--- config.mk ---
export PLATFORM = asap7
export DESIGN_NAME = attack_resolver
export DESIGN_NICKNAME = d
export VERILOG_FILES = /design/src/rtl/pbs_pkg.sv /design/src/rtl/pbs_lfsr16.sv /design/src/rtl/attack_resolver.sv
export SDC_FILE = /design/constraint.sdc
export NUM_CORES = 1
export LEC_CHECK = 0
export BUFFER_PORTS_ARGS = -buffer_cell BUFx2_ASAP7_75t_R
export CORE_AREA = 0.5 0.5 10.3 10.5
export CORNER = TC
export CTS_BUF_LIST = BUFx4_ASAP7_75t_R BUFx8_ASAP7_75t_R BUFx16f_ASAP7_75t_R
export CTS_CLUSTER_SIZE = 24
export DETAILED_ROUTE_END_ITERATION = 8
export DIE_AREA = 0 0 10.8 11
export GPL_TIMING_DRIVEN = 0
export PLACE_DENSITY = 0.67
export SLEW_MARGIN = 20
export SYNTH_ARGS = -nofsm -noshare
export SYNTH_HDL_FRONTEND = slang
export SYNTH_HIERARCHICAL = 1
export SYNTH_MINIMUM_KEEP_SIZE = 0
export SYNTH_SLANG_ARGS = --single-unit
--- constraint.sdc ---
# times in ps, capacitances in fF
create_clock -name clk -period 371 [get_ports clk]
set_input_delay 74.2 -clock clk [delete_from_list [all_inputs] [get_ports clk]]
set_output_delay 74.2 -clock clk [all_outputs]
set_load 1 [all_outputs]
--- src/rtl/pbs_pkg.sv ---
// Package: pbs_pkg
// Shared definitions for the move table and the attack resolver: the resolver
// FSM state type, the accuracy scale (rolls are drawn out of ACC_SCALE) and the
// damage/accuracy field widths. clamp_roll() folds an out-of-range forced roll
// onto the largest legal roll.
package pbs_pkg;

   localparam int DMG_W = 4;
   localparam int ACC_W = 4;

   // Accuracy is expressed "out of ten"; legal rolls are 0..ACC_SCALE-1.
   localparam logic [ACC_W-1:0] ACC_SCALE = 4'd10;

   typedef enum logic [1:0] {
      ST_IDLE  = 2'd0,
      ST_ROLL  = 2'd1,
      ST_APPLY = 2'd2,
      ST_DONE  = 2'd3
   } res_state_e;

   function automatic logic [ACC_W-1:0] clamp_roll(input logic [ACC_W-1:0] r);
      return (r >= ACC_SCALE) ? ACC_SCALE - 1'b1 : r;
   endfunction

endpackage

--- src/rtl/pbs_lfsr16.sv ---
// Module: pbs_lfsr16
// 16-bit Fibonacci LFSR, taps 16,14,13,11 (bits 15,13,12,10), shifting toward
// the MSB with the feedback bit entering at bit 0.
// Ports:
//   clk     in   rising-edge clock
//   reset   in   synchronous active-high, loads SEED
//   enable  in   advance one step this cycle
//   state   out  current 16-bit register contents
// SEED must be nonzero or the register locks up at all-zeros.
module pbs_lfsr16 #(
   parameter logic [15:0] SEED = 16'hACE1
) (
   input  logic        clk,
   input  logic        reset,
   input  logic        enable,
   output logic [15:0] state
);

   logic [15:0] state_q;
   logic [15:0] state_d;
   logic        feedback;

   // NOTE: every signal assigned in always_comb gets a value on every path
   // (here unconditionally), otherwise synthesis infers a latch.
   always_comb begin
      feedback = state_q[15] ^ state_q[13] ^ state_q[12] ^ state_q[10];
      state_d  = enable ? {state_q[14:0], feedback} : state_q;
   end

   // NOTE: sequential state uses non-blocking (<=) so all flops update
   // together at the edge; reset is synchronous, so it sits inside the
   // clocked block and is not in the sensitivity list.
   always_ff @(posedge clk) begin
      if (reset) state_q <= SEED;
      else       state_q <= state_d;
   end

   assign state = state_q;

endmodule

--- src/rtl/attack_resolver.sv ---
// Module: attack_resolver
// Resolves one attack: latches the move's damage/accuracy, draws a roll 0..9
// (from the LFSR, redrawing values >= 10, or from a forced debug roll), decides
// hit = roll < accuracy, and subtracts the damage from the opponent HP with
// saturation at zero. FSM: IDLE -> ROLL -> APPLY -> DONE -> IDLE.
// Optional feature macro: ATTACK_RESOLVER_CRIT_EN -- a hit with roll 0 is
// critical and deals double damage. Without it crit is tied low.
// Ports:
//   clk, reset               clock, synchronous active-high reset
//   new_battle               reload HP, clear ko, abort any resolve (beats start)
//   start, dmg, accu         resolve request and move parameters (IDLE only)
//   dbg_roll_en, dbg_roll    force the roll (values >= 10 act as 9)
//   busy                     resolve in progress (ROLL/APPLY/DONE)
//   done                     one-cycle result-valid pulse
//   hit, crit, dmg_dealt     result of the last resolve, held until next done
//   opp_hp, ko               opponent HP and sticky knocked-out flag
module attack_resolver
   import pbs_pkg::*;
#(
   parameter int          HP_W      = 8,
   parameter int          MAX_HP    = 40,
   parameter logic [15:0] LFSR_SEED = 16'hACE1
) (
   input  logic            clk,
   input  logic            reset,
   input  logic            new_battle,
   input  logic            start,
   input  logic [3:0]      dmg,
   input  logic [3:0]      accu,
   input  logic            dbg_roll_en,
   input  logic [3:0]      dbg_roll,
   output logic            busy,
   output logic            done,
   output logic            hit,
   output logic            crit,
   output logic [4:0]      dmg_dealt,
   output logic [HP_W-1:0] opp_hp,
   output logic            ko
);

   localparam logic [HP_W-1:0] HP_FULL = HP_W'(MAX_HP);

   res_state_e       state_q, state_d;
   logic [DMG_W-1:0] dmg_q, dmg_d;
   logic [ACC_W-1:0] accu_q, accu_d;
   logic [ACC_W-1:0] roll_q, roll_d;
   logic             hit_q, hit_d;
   logic             crit_q, crit_d;
   logic [4:0]       dmg_dealt_q, dmg_dealt_d;
   logic [HP_W-1:0]  opp_hp_q, opp_hp_d;
   logic             ko_q, ko_d;

   logic [15:0]      lfsr_state;
   logic [ACC_W-1:0] roll_draw;
   logic             hit_now;
   logic             crit_now;
   logic [4:0]       dmg_eff;
   logic [4:0]       eff;
   logic [HP_W-1:0]  hp_after;
   logic             unused_lfsr_hi;

   pbs_lfsr16 #(.SEED(LFSR_SEED)) u_lfsr (
      .clk    (clk),
      .reset  (reset),
      .enable (1'b1),
      .state  (lfsr_state)
   );

   // Only the low nibble feeds the roll; the rest is the LFSR's own history.
   assign unused_lfsr_hi = ^lfsr_state[15:4];

   // Result datapath, evaluated from the latched move and roll during APPLY.
   always_comb begin
      roll_draw = dbg_roll_en ? clamp_roll(dbg_roll) : lfsr_state[3:0];
      hit_now   = roll_q < accu_q;
`ifdef ATTACK_RESOLVER_CRIT_EN
      crit_now  = hit_now && (roll_q == '0);
      dmg_eff   = crit_now ? {dmg_q, 1'b0} : {1'b0, dmg_q};
`else
      crit_now  = 1'b0;
      dmg_eff   = {1'b0, dmg_q};
`endif
      eff       = hit_now ? dmg_eff : 5'd0;
      hp_after  = (opp_hp_q > HP_W'(eff)) ? opp_hp_q - HP_W'(eff) : '0;
   end

   always_comb begin
      state_d     = state_q;
      dmg_d       = dmg_q;
      accu_d      = accu_q;
      roll_d      = roll_q;
      hit_d       = hit_q;
      crit_d      = crit_q;
      dmg_dealt_d = dmg_dealt_q;
      opp_hp_d    = opp_hp_q;
      ko_d        = ko_q;

      unique case (state_q)
         ST_IDLE: begin
            // A knocked-out opponent cannot be attacked; the request vanishes.
            if (start && !ko_q) begin
               dmg_d   = dmg;
               accu_d  = accu;
               state_d = ST_ROLL;
            end
         end
         ST_ROLL: begin
            // LFSR nibbles 10..15 are rejected and redrawn next cycle so the
            // accepted roll stays uniform over 0..9.
            if (roll_draw < ACC_SCALE) begin
               roll_d  = roll_draw;
               state_d = ST_APPLY;
            end
         end
         ST_APPLY: begin
            hit_d       = hit_now;
            crit_d      = crit_now;
            dmg_dealt_d = eff;
            opp_hp_d    = hp_after;
            if (hp_after == '0) ko_d = 1'b1;
            state_d     = ST_DONE;
         end
         ST_DONE: state_d = ST_IDLE;
         default: state_d = ST_IDLE;
      endcase

      // A new battle overrides whatever the FSM decided this cycle.
      if (new_battle) begin
         state_d     = ST_IDLE;
         hit_d       = 1'b0;
         crit_d      = 1'b0;
         dmg_dealt_d = 5'd0;
         opp_hp_d    = HP_FULL;
         ko_d        = 1'b0;
      end
   end

   always_ff @(posedge clk) begin
      if (reset) begin
         state_q     <= ST_IDLE;
         dmg_q       <= '0;
         accu_q      <= '0;
         roll_q      <= '0;
         hit_q       <= 1'b0;
         crit_q      <= 1'b0;
         dmg_dealt_q <= 5'd0;
         opp_hp_q    <= HP_FULL;
         ko_q        <= 1'b0;
      end else begin
         state_q     <= state_d;
         dmg_q       <= dmg_d;
         accu_q      <= accu_d;
         roll_q      <= roll_d;
         hit_q       <= hit_d;
         crit_q      <= crit_d;
         dmg_dealt_q <= dmg_dealt_d;
         opp_hp_q    <= opp_hp_d;
         ko_q        <= ko_d;
      end
   end

   assign busy      = (state_q != ST_IDLE);
   assign done      = (state_q == ST_DONE);
   assign hit       = hit_q;
   assign crit      = crit_q;
   assign dmg_dealt = dmg_dealt_q;
   assign opp_hp    = opp_hp_q;
   assign ko        = ko_q;

endmodule
# ---- Word level (Yosys, flattened, before mapping)
# Index checks and enable logic that the tools add are counted.
dict set report classes {
  n_mul 0
  bitwise_logic 3
  magnitude_cmp 4
  add_sub_neg 1
  mux 7
  n_shift 0
  div 0
  n_reduce_logical 10
  eq_ne 5
}
# operator count
set ops {}
lappend ops {{two-way mux 4 bit} 3}
lappend ops {{> comparator 8 x 4 -> 1 bit} 1}
lappend ops {{logical NOT 8 bit} 1}
lappend ops {{two-way mux 8 bit} 1}
lappend ops {{case mux 2 bit (4 select lines)} 1}
lappend ops {{AND reduction 2 bit} 4}
lappend ops {{subtractor 8 x 4 -> 8 bit} 1}
lappend ops {{== test 2 bit, second input constant} 2}
lappend ops {{>= comparator 4 bit, second input constant} 1}
lappend ops {{< comparator 4 bit} 1}
lappend ops {{< comparator 4 bit, second input constant} 1}
lappend ops {{two-way mux 2 bit} 2}
lappend ops {{!= test 2 bit, second input constant} 2}
lappend ops {{bitwise XOR 1 bit} 3}
lappend ops {{== test 2 x 1 -> 1 bit, second input constant} 1}
lappend ops {{logical NOT 2 bit} 1}
lappend ops {{nonzero test 2 bit} 1}
lappend ops {{OR reduction 2 bit} 1}
lappend ops {{logical AND 1 bit} 1}
lappend ops {{logical NOT 1 bit} 1}
dict set report word_totals {
  ramBits 0
  input_bits 17
  latchBits 0
  regBits 45
  mem_bits_ro 0
  wordCells 39
  memories 0
}

# ---- Depth between registers and ports, before layout
# Gate-level depths: netlist of run 1.
dict set report depth {
  word_depth 6
  mapped_depth 13
  mapped_depth_nobuf 12
}

# ---- Hierarchy
# The synthesis of run 1 kept the hierarchy.
# mod cells_per_inst area_per_inst_um2 n_inst seq_area_each_um2
set by_module_without_submodules {}
lappend by_module_without_submodules {attack_resolver 174 22.307 1 8.165}
lappend by_module_without_submodules {pbs_lfsr16 80 10.264 1 4.666}

# ---- Least setup slack after synthesis of run 1
# No wires, ideal clock.
dict set report synth_timing {
  path_kind {reg-to-reg}
  from {register roll_q[3]}
  to {register opp_hp_q[7], in the netlist opp_hp[7]}
  stages_incl_launch_ff 14
  arrival_ps 397.3
  period_less_slack_ps 415.5
  t_required_ps 352.9
  setup_time_ps 18.1
  setup_slack_ps -44.5
  cell_sequence {DFFHQNx1 XNOR2x1 AND2x2 AO32x1 BUFx6f NOR2x2 FAx1 AO221x1 OA21x2 OA21x2 NOR3x1 AND3x1 OR3x1 INVx1}
}
dict set report synth_via {
  elab_chain_len 4
  word_cells_on_any_way 5
  cone_classes {add/sub (1); order compare (2); mux (2)}
}
# element line_no
set synth_rtl {}
lappend synth_rtl {{start: declaration} attack_resolver.sv:46} ;# logic [ACC_W-1:0] roll_q, roll_d;
lappend synth_rtl {{start signal: assignment} attack_resolver.sv:153} ;# roll_q <= roll_d;
lappend synth_rtl {{< comparator 4 bit (*)} attack_resolver.sv:75} ;# hit_now = roll_q < accu_q;
lappend synth_rtl {{two-way mux 4 bit (*)} attack_resolver.sv:83} ;# eff = hit_now ? dmg_eff : 5'd0;
lappend synth_rtl {{via eff[1]} attack_resolver.sv:58} ;# logic [4:0] eff;
lappend synth_rtl {{subtractor 8 x 4 -> 8 bit / > comparator 8 x 4 -> 1 bit (equally long branches)} attack_resolver.sv:84} ;# hp_after = (opp_hp_q > HP_W'(eff)) ? opp_hp_q - HP_W'(eff) : '0;
lappend synth_rtl {{two-way mux 8 bit (*)} attack_resolver.sv:84}
lappend synth_rtl {{end signal: assignment} attack_resolver.sv:157} ;# opp_hp_q <= opp_hp_d;
lappend synth_rtl {{end: declaration} attack_resolver.sv:50} ;# logic [HP_W-1:0] opp_hp_q, opp_hp_d;
# The timed path passes the listed nets; every way through them passes the cells marked *.
# A chain may end at the register's enable or synchronous reset.

# ---- Final worst setup path of run 1
dict set report layout_timing {
  from {register accu_q[2]}
  to {register opp_hp_q[7], in the netlist opp_hp[7]}
}
dict set report layout_via {
  elab_chain_len 4
  word_cells_on_any_way 5
  cone_classes {add/sub (1); order compare (2); mux (2)}
}
# element line_no
set layout_rtl {}
lappend layout_rtl {{start: declaration} attack_resolver.sv:45} ;# logic [ACC_W-1:0] accu_q, accu_d;
lappend layout_rtl {{start signal: assignment} attack_resolver.sv:152} ;# accu_q <= accu_d;
lappend layout_rtl {{< comparator 4 bit (*)} attack_resolver.sv:75}
lappend layout_rtl {{two-way mux 4 bit (*)} attack_resolver.sv:83}
lappend layout_rtl {{subtractor 8 x 4 -> 8 bit / > comparator 8 x 4 -> 1 bit (equally long branches)} attack_resolver.sv:84}
lappend layout_rtl {{two-way mux 8 bit (*)} attack_resolver.sv:84}
# Mark *: on every way between the ends. The rest lies on a longest branch, timed or not.

==> flow_metrics.env, run 1 <==
export IMPL_cpMostUsedCell="OA21x2"
export IMPL_power_uw=306
export IMPL_grt_overflow_total=0
export IMPL_yosys_warnings=33
export IMPL_max_stage_delay_ps=67
export IMPL_path_max_fanout=5
export IMPL_min_period_ps=388
export IMPL_tritoncts="built"
export IMPL_use_m2_pct=14.1
export IMPL_wirelength_um=531
export IMPL_finalHoldViolations=0
export IMPL_final_common_cell="DFFHQNx1"
export IMPL_insertion_delay_ps=59
export IMPL_grtUsagem3_pct=11.0
export IMPL_via_per_inst=5.76
export IMPL_layout_common_cells="DFFHQNx1 (44), BUFx2 (40), INVx1 (35)"
export IMPL_vias=2160
export IMPL_wl_per_cell_um=1.42
export IMPL_die_w_um=10.8
export IMPL_drive_above_1_share_pct=41.6
export IMPL_place_area_um2=37.1
export IMPL_path_buf_inv=2
export IMPL_rows=36
export IMPL_cts_root_buf="BUFx4"
export IMPL_cts_sinks=44
export IMPL_gp_congestion=0.497
export IMPL_setup_ws_ps=-17.1
export IMPL_skew_ps=4.31
export IMPL_die_area_um2=119
export IMPL_cts_max_path_buffers=2
export IMPL_htreeDepth=2
export IMPL_fin_nets=320
export IMPL_dp_cells=359
export IMPL_top_usage_layer="M2"
export IMPL_grt_max_degree=15
export IMPL_finalInstanceArea_um2=38.8
export IMPL_cp_cell_sequence="XNOR2x1, AND2x2, AO32x1, BUFx6f, NOR2x2, FAx1, AO221x1, OA21x2, OA21x2, NOR3x2, AND3x1, OR3x1, INVx1"
export IMPL_grt_usage_pct=5.78
export IMPL_num_antenna_cells=0
export IMPL_p_leak_nw=34.3
export IMPL_dr_wl_m4_um=39
export IMPL_violations="negative setup slack"
export IMPL_fp_dieH_um=11
export IMPL_ctsHoldBuffers=0
export IMPL_cts_buffers=5
export IMPL_tns_ps=-37.1
export IMPL_maxSlewViolCount=0
export IMPL_grt_pass1_vias=2042
export IMPL_worstSetupEndpointType="flop"
export IMPL_slew_headroom_pct=71.3
export IMPL_place_hpwl_um=403
export IMPL_power_density_nw_per_um2=7880
export IMPL_period_share_pct=105
export IMPL_holdWs_ps=35.0
export IMPL_port_buffers=32
export IMPL_route_m3_wl_um=257
export IMPL_cap_violations=0
export IMPL_m4_usage_pct=1.72
export IMPL_syn_to_final_growth_pct=20.2
export IMPL_cpMaxStageDelayCell="DFFHQNx1"
export IMPL_cp_arrival_ps=437
export IMPL_io_pins=35
export IMPL_fmax_mhz=2580
export IMPL_status="complete, but fails checks"
export IMPL_synth_area_um2=32.3
export IMPL_path_class="flop to flop"
export IMPL_core_um2=94.5
export IMPL_cp_required_ps=420
export IMPL_drt_iter0_drc=54
export IMPL_ir_worst_vdd_mv=2.17
export IMPL_worst_hold_path_type="input port to flop"
export IMPL_grt_pass1_wl_um=885
export IMPL_worst_pin_slew_ps=91.8
export IMPL_drtAntennaViolNets=0
export IMPL_setup_viol=4
export IMPL_rsz0062_at_grt="yes"
export IMPL_final_cells=375
export IMPL_first_pass_iters=2
export IMPL_route_detailed_drc=0
export IMPL_r2r_slack_ps=-17
export IMPL_avgSynthCellArea_um2=0.131
export IMPL_wl_m2_um=220
export IMPL_cp_start_kind="flop"
export IMPL_cp_top_family="compound AO/OA/AOI/OAI gates"
export IMPL_start_util_pct=34.2
export IMPL_clk_pin_slew_worst_paths_ps=26
export IMPL_netlist_instances=247
==> flip-flops by register name, summed over array words and instances, names as in the netlist <==
signal / count
dmg_q: 4
dmg_dealt: 4
ko: 1
roll_q: 4
u_lfsr/state: 16
opp_hp: 8
hit: 1
accu_q: 4
state_q: 2
==> per-layer routing <==
metal	share of wire [%]	vias up
M3	48	87
M4	7.3	22
M6	0	0
M5	2.6	0
M7	0	-
M2	41	1152
M1	-	899
==> stage by stage <==
stage | setup slack (ps) | util, %
2_1_floorplan | -30.8 | -
3_3_place_gp | -50.1 | 39.3
3_5_place_dp | -53.8 | 39.3
4_1_cts | -25.9 | 40.9
5_1_grt | -29.5 | 41.1
6_report | -17.1 | 41.1
==> report_power, final <==
| part | internal (mW) | switching, mW |
|---|---|---|
| clock | 0.0362 | 0.0487 |
| sequential | 0.148 | 0.00620 |
| combinational | 0.0369 | 0.0297 |
==> repair_timing <==
item / CTS / global route
setup buffers: 8 / 0
resized for setup: 0 / 1
setup endpoints to repair: 9 / 7
pin swaps: 5 / 2
==> final timing paths <==
| kind | endpoint | startpoint | depth (start not counted) |
|---|---|---|---|
| max | opp_hp[7]$_SDFFE_PP0P_ | accu_q[2]$_SDFFE_PP0P_ | 13 |
| min | roll_q[3]$_SDFFE_PP0P_ | reset | 2 |
| max reg2reg | opp_hp[7]$_SDFFE_PP0P_ | accu_q[2]$_SDFFE_PP0P_ | 13 |
| min reg2reg | ko$_SDFFE_PP0P_ | ko$_SDFFE_PP0P_ | 1 |
==> layout make-up <==
class                   count  area (um^2)
clock inverters             2        0.175
flip-flops and latches     44         12.8
tie cells                  10        0.437
repair buffers             40         3.03
clock buffers               6        0.685
multi-input cells         153         16.8
inverters                  36         1.59
well taps                  72         2.10
fillers                   479         55.7
plain buffers              12         1.17
(Power assumes the default switching activity.)
==> run 2, diff against run 1 <==
- CTS_BUF_LIST: BUFx4_ASAP7_75t_R BUFx8_ASAP7_75t_R BUFx16f_ASAP7_75t_R -> BUFx8_ASAP7_75t_R
==> run 2 against run 1 <==
Effect of this change: the flow still finishes with violations (negative setup slack); routed wire length unchanged; first-iteration DRC count up 9.3%; hold slack better by 11 ps; critical path depth unchanged; register-to-register slack better by 2 ps; total power up 7.9%; clock skew down 1.0 ps; combinational power about the same.
==> flow_metrics.env, run 2 (synthesized netlist as in run 1, its figures left out) <==
export IMPL_fin_nets=320
export IMPL_place_hpwl_um=403
export IMPL_start_util_pct=34.2
export IMPL_top_usage_layer="M2"
export IMPL_worstReg2RegStart="accu_q[2]$_SDFFE_PP0P_"
export IMPL_fp_dieH_um=11
export IMPL_cp_depth=13
export IMPL_power_density_nw_per_um2=8420
export IMPL_p_switching_uw=86.1
export IMPL_worst_pin_slew_ps=92.6
export IMPL_rsz0062_at_grt="yes"
export IMPL_dr_wl_m4_um=37
export IMPL_maxSlewViolCount=0
export IMPL_cpMaxStageDelayCell="DFFHQNx1"
export IMPL_num_antenna_cells=0
export IMPL_syn_to_final_growth_pct=21.4
export IMPL_cp_start_kind="flop"
export IMPL_grtUsagem3_pct=11.1
export IMPL_drive_above_1_share_pct=41.6
export IMPL_cp_top_family="compound AO/OA/AOI/OAI gates"
export IMPL_final_common_cell="DFFHQNx1"
export IMPL_wl_m2_um=220
export IMPL_worstSetupEndpointType="flop"
export IMPL_cp_cell_sequence="XNOR2x1, AND2x2, AO32x1, BUFx6f, NOR2x2, FAx1, AO221x1, OA21x2, OA21x2, NOR3x2, AND3x1, OR3x1, INVx1"
export IMPL_regArea_um2=12.8
export IMPL_grt_usage_pct=5.83
export IMPL_cp_arrival_ps=426
export IMPL_ir_worst_vdd_mv=2.53
export IMPL_vias=2127
export IMPL_grt_overflow_total=0
export IMPL_core_um2=94.5
export IMPL_clk_pin_slew_worst_paths_ps=17
export IMPL_switching_share_pct=26.1
export IMPL_clkPwrFrac_pct=32.8
export IMPL_nFillCells=475
export IMPL_violations="negative setup slack"
export IMPL_via_per_inst=5.67
export IMPL_insertion_delay_ps=50
export IMPL_cts_max_path_buffers=2
export IMPL_tritoncts="built"
export IMPL_route_m3_wl_um=259
export IMPL_holdWs_ps=46.3
export IMPL_grt_max_degree=15
export IMPL_path_class="flop to flop"
export IMPL_crit_path_start="accu_q[2]$_SDFFE_PP0P_"
export IMPL_pwr_share_comb_pct=20.2
export IMPL_layout_common_cells="DFFHQNx1 (44), BUFx2 (40), INVx1 (35)"
export IMPL_p_leak_nw=34.9
export IMPL_r2r_end="opp_hp[7]$_SDFFE_PP0P_"
export IMPL_die_area_um2=119
export IMPL_wirelength_um=531
export IMPL_cp_required_ps=410
export IMPL_cap_violations=0
export IMPL_rows=36
export IMPL_die_w_um=10.8
export IMPL_cp_endpoint="opp_hp[7]$_SDFFE_PP0P_"
export IMPL_cpMostUsedCell="OA21x2"
export IMPL_path_max_fanout=5
export IMPL_period_share_pct=104
export IMPL_drt_iter0_drc=59
export IMPL_first_pass_iters=4
export IMPL_setup_viol=4
export IMPL_finalHoldViolations=0
export IMPL_worst_hold_path_type="input port to flop"
export IMPL_drtAntennaViolNets=0
export IMPL_grt_pass1_wl_um=889
export IMPL_min_period_ps=387
export IMPL_slew_headroom_pct=71.1
export IMPL_htreeDepth=2
export IMPL_status="complete, but fails checks"
export IMPL_postLayoutCoreUtil_pct=41.5
export IMPL_gp_congestion=0.497
export IMPL_cts_sinks=44
export IMPL_fmax_mhz=2590
export IMPL_port_buffers=32
export IMPL_m4_usage_pct=1.72
export IMPL_ff2ff_path_depth=13
export IMPL_skew_ps=3.27
export IMPL_internal_power_uw=244
export IMPL_largest_reg_flops=16
export IMPL_path_buf_inv=2
export IMPL_grt_pass1_vias=2049
export IMPL_route_detailed_drc=0
export IMPL_multi_input_area_um2=16.8
export IMPL_io_pins=35
export IMPL_seqPwrFrac_pct=47.0
export IMPL_max_stage_delay_ps=64
export IMPL_wl_per_cell_um=1.42
export IMPL_setup_ws_ps=-15.6
export IMPL_use_m2_pct=14.0
export IMPL_r2r_slack_ps=-16
export IMPL_cts_root_buf="BUFx8"
export IMPL_cts_buffers=5
run 2: cell types whose count changed in the layout (fill, tap and decap cells not counted):
| cell | before | now |
|---|---|---|
| BUFx8 | 1 | 6 |
| BUFx4 | 5 | 0 |
run 2: worst min-delay path by stage:
stage | startpoint | end | slack (ps) | cells past startpoint
6_report | reset | roll_q[3]$_SDFFE_PP0P_ | 46 | 2
5_1_grt | reset | roll_q[3]$_SDFFE_PP0P_ | 47 | 2
4_1_cts | reset | roll_q[3]$_SDFFE_PP0P_ | 46 | 2
3_5_place_dp | ko$_SDFFE_PP0P_ | ko$_SDFFE_PP0P_ | 57 | 1
3_3_place_gp | ko$_SDFFE_PP0P_ | ko$_SDFFE_PP0P_ | 57 | 1
2_1_floorplan | ko$_SDFFE_PP0P_ | ko$_SDFFE_PP0P_ | 55 | 1
run 2: final cells by class:
cell class | count | area share, %
inverters | 36 | 4.06
plain buffers | 12 | 2.98
well taps | 72 | 5.36
multi-input cells | 153 | 42.9
clock buffers | 6 | 2.68
repair buffers | 40 | 7.74
tie cells | 10 | 1.12
flip-flops and latches | 44 | 32.8
clock inverters | 2 | 0.447
run 2: stage by stage:
stage,power (mW),TNS (ps),area (um^2),instances,setup WS (ps)
after floorplan,0.212,-93.5,32.7,255,-30.8
after global placement,0.221,-246,37.1,359,-50.1
after detailed placement,0.221,-266,37.1,359,-53.8
after CTS,0.331,-54.3,39.0,375,-24.8
after global routing,0.339,-88.9,39.2,375,-28.2
final,0.330,-31.7,39.2,375,-15.6
run 2: metal layers:
metal,up-vias,share of wire (%)
M7,-,0
M6,0,0
M5,0,2.4
M4,20,7.0
M3,79,49
M2,1129,41
M1,899,-
run 2: timing repair:
| item | 4_1_cts | 5_1_grt |
|---|---|---|
| hold endpoints to repair | 0 | 0 |
| gates resized for setup | 0 | 1 |
| setup buffers | 8 | 0 |
| pin swaps | 5 | 2 |
| endpoints found under the setup margin | 9 | 7 |
| hold buffers | 0 | 0 |
run 2: power by group through the flow:
stage | registers, mW | logic (mW) | clock network [mW]
after CTS | 0.155 | 0.0663 | 0.109
final | 0.155 | 0.0666 | 0.108
after detailed placement | 0.160 | 0.0607 | 0
after global routing | 0.155 | 0.0699 | 0.114
after global placement | 0.160 | 0.0604 | 0
after floorplan | 0.160 | 0.0528 | 0
==> run 3, diff against run 2 <==
- CORE_AREA: 0.5 0.5 10.3 10.5 -> 0.5 0.5 12.2 8.9
- DIE_AREA: 0 0 10.8 11 -> 0 0 12.7 9.4
- RECOVER_POWER: unset -> 50
==> run 3 against run 2 <==
Effect of this change: the flow still finishes with violations (negative setup slack); via count up 3.9%; combinational power increased by 2%; clock skew decreased by 0.71 ps; sequential cell count is the same; critical endpoint is now ko$_SDFFE_PP0P_; utilization rose by 0.069 points; first-iteration DRC count is 19% higher; routed wire length grew 3.6%; global-route usage barely moved; clock power is 4% higher; register-to-register slack worse by 3 ps; cell count decreased by 2.4%; count of clock-buffer cells in the layout increased by 1.
==> flow_metrics.env, run 3 (synthesized netlist as in run 1, its figures left out) <==
export IMPL_core_um2=94.0
export IMPL_place_hpwl_um=410
export IMPL_vias=2210
export IMPL_path_class="flop to flop"
export IMPL_die_area_um2=119
export IMPL_path_max_fanout=6
export IMPL_cp_cell_sequence="XNOR2x1, AND2x2, AO32x1, BUFx6f, NOR2x2, FAx1, AO221x1, OA21x2, OA21x2, BUFx6f, AO21x2, BUFx3, AOI21x1"
export IMPL_route_detailed_drc=0
export IMPL_die_w_um=12.7
export IMPL_finalInstanceArea_um2=39.0
export IMPL_clk_pin_slew_worst_paths_ps=17
export IMPL_via_per_inst=6.04
export IMPL_htreeDepth=2
export IMPL_p_switching_uw=83.4
export IMPL_cts_buffers=5
export IMPL_use_m2_pct=14.3
export IMPL_max_stage_delay_ps=64
export IMPL_cp_required_ps=407
export IMPL_fin_nets=323
export IMPL_power_density_nw_per_um2=8590
export IMPL_cp_start_kind="flop"
export IMPL_place_ws_ps=-55.0
export IMPL_setup_ws_ps=-18.2
export IMPL_wl_per_cell_um=1.50
export IMPL_fmax_mhz=2570
export IMPL_final_cells=366
export IMPL_num_antenna_cells=0
export IMPL_cpMaxStageDelayCell="DFFHQNx1"
export IMPL_power_uw=335
export IMPL_m4_usage_pct=2.27
export IMPL_cp_arrival_ps=425
export IMPL_grt_overflow_total=0
export IMPL_syn_to_final_growth_pct=21.0
export IMPL_insertion_delay_ps=48
export IMPL_period_share_pct=105
export IMPL_internal_power_uw=252
export IMPL_slew_headroom_pct=74.4
export IMPL_final_common_cell="DFFHQNx1"
export IMPL_gp_congestion=0.524
export IMPL_drt_iter0_drc=70
export IMPL_rsz0062_at_grt="yes"
export IMPL_finalHoldViolations=0
export IMPL_switching_share_pct=24.9
export IMPL_maxSlewViolCount=0
export IMPL_grt_max_degree=14
export IMPL_cp_top_family="compound AO/OA/AOI/OAI gates"
export IMPL_place_area_um2=36.8
export IMPL_ir_worst_vdd_mv=2.09
export IMPL_worstSetupEndpointType="flop"
export IMPL_port_buffers=32
export IMPL_layout_common_cells="DFFHQNx1 (44), BUFx2 (41), INVx1 (36)"
export IMPL_setup_viol=8
export IMPL_start_util_pct=34.3
export IMPL_pwr_share_comb_pct=20.2
export IMPL_seqPwrFrac_pct=46.3
export IMPL_cts_root_buf="BUFx8"
export IMPL_worst_pin_slew_ps=81.9
export IMPL_violations="negative setup slack"
export IMPL_p_leak_nw=35.6
export IMPL_largest_reg_flops=16
export IMPL_cts_max_path_buffers=2
export IMPL_grtUsagem3_pct=10.7
export IMPL_fp_dieH_um=9.40
export IMPL_cts_sinks=44
export IMPL_clkPwrFrac_pct=33.5
export IMPL_grt_usage_pct=5.88
export IMPL_top_usage_layer="M2"
export IMPL_worst_hold_path_type="input port to flop"
export IMPL_tritoncts="built"
export IMPL_skew_ps=2.56
export IMPL_drtAntennaViolNets=0
export IMPL_min_period_ps=389
export IMPL_rows=30
export IMPL_path_buf_inv=3
export IMPL_grt_pass1_wl_um=901
export IMPL_drive_above_1_share_pct=41.5
export IMPL_ctsHoldBuffers=0
export IMPL_first_pass_iters=2
export IMPL_grt_pass1_vias=2026
export IMPL_nFillCells=491
export IMPL_dp_cells=347
export IMPL_cap_violations=0
export IMPL_status="complete, but fails checks"
export IMPL_cts_resized=0
export IMPL_io_pins=35
export IMPL_wirelength_um=550
run 3: cell count changes in the layout (fill, tap and decap cells not counted):
| cell | before | now |
|---|---|---|
| INVx6 | 1 | 0 |
| BUFx3 | 10 | 11 |
| INVx1 | 35 | 36 |
| BUFx2 | 40 | 41 |
| BUFx8 | 6 | 7 |
| BUFx6f | 1 | 2 |
| NOR3x2 | 1 | 0 |
| INVx2 | 2 | 0 |
| INVx3 | 0 | 1 |
| NOR3x1 | 0 | 1 |
run 3: timing repair:
item / CTS / global route
setup endpoints to repair: 9 / 9
pin swaps: 7 / 4
setup buffers: 9 / 2
run 3: cell type report:
type | instances | area (um^2) | share of cell area (%)
multi-input cells | 153 | 16.7 | 42.6
plain buffers | 12 | 1.15 | 2.95
well taps | 60 | 1.75 | 4.48
flip-flops and latches | 44 | 12.8 | 32.9
inverters | 36 | 1.57 | 4.03
clock buffers | 7 | 1.22 | 3.14
repair buffers | 43 | 3.35 | 8.59
tie cells | 10 | 0.437 | 1.12
clock inverters | 1 | 0.0729 | 0.187
run 3: metrics by stage:
step	TNS [ps]	util, %	hold slack (ps)
2_1_floorplan	-93.5	-	55.1
3_3_place_gp	-270	39.1	56.8
3_5_place_dp	-288	39.1	57.5
4_1_cts	-126	41.4	46.8
5_1_grt	-166	41.5	46.9
6_report	-97.9	41.5	46.6
run 3: final timing paths:
check,cells past startpoint,slack (ps),end,startpoint
max,13,-18,ko$_SDFFE_PP0P_,accu_q[2]$_SDFFE_PP0P_
min,2,47,roll_q[3]$_SDFFE_PP0P_,reset
max reg2reg,13,-18,ko$_SDFFE_PP0P_,accu_q[2]$_SDFFE_PP0P_
min reg2reg,1,57,ko$_SDFFE_PP0P_,ko$_SDFFE_PP0P_
run 3: power groups by stage:
stage	clock network [mW]	registers, mW	logic, mW
after CTS	0.114	0.155	0.0659
final	0.112	0.155	0.0677
after global routing	0.118	0.156	0.0708
after floorplan	0	0.160	0.0528
after global placement	0	0.160	0.0603
after detailed placement	0	0.160	0.0606
run 3: per-layer routing:
layer	share of wire, %	wire length [um]
M2	46	252
M3	45	249
M4	6.5	36
M5	2.2	12
M6	0	0
M7	0	0
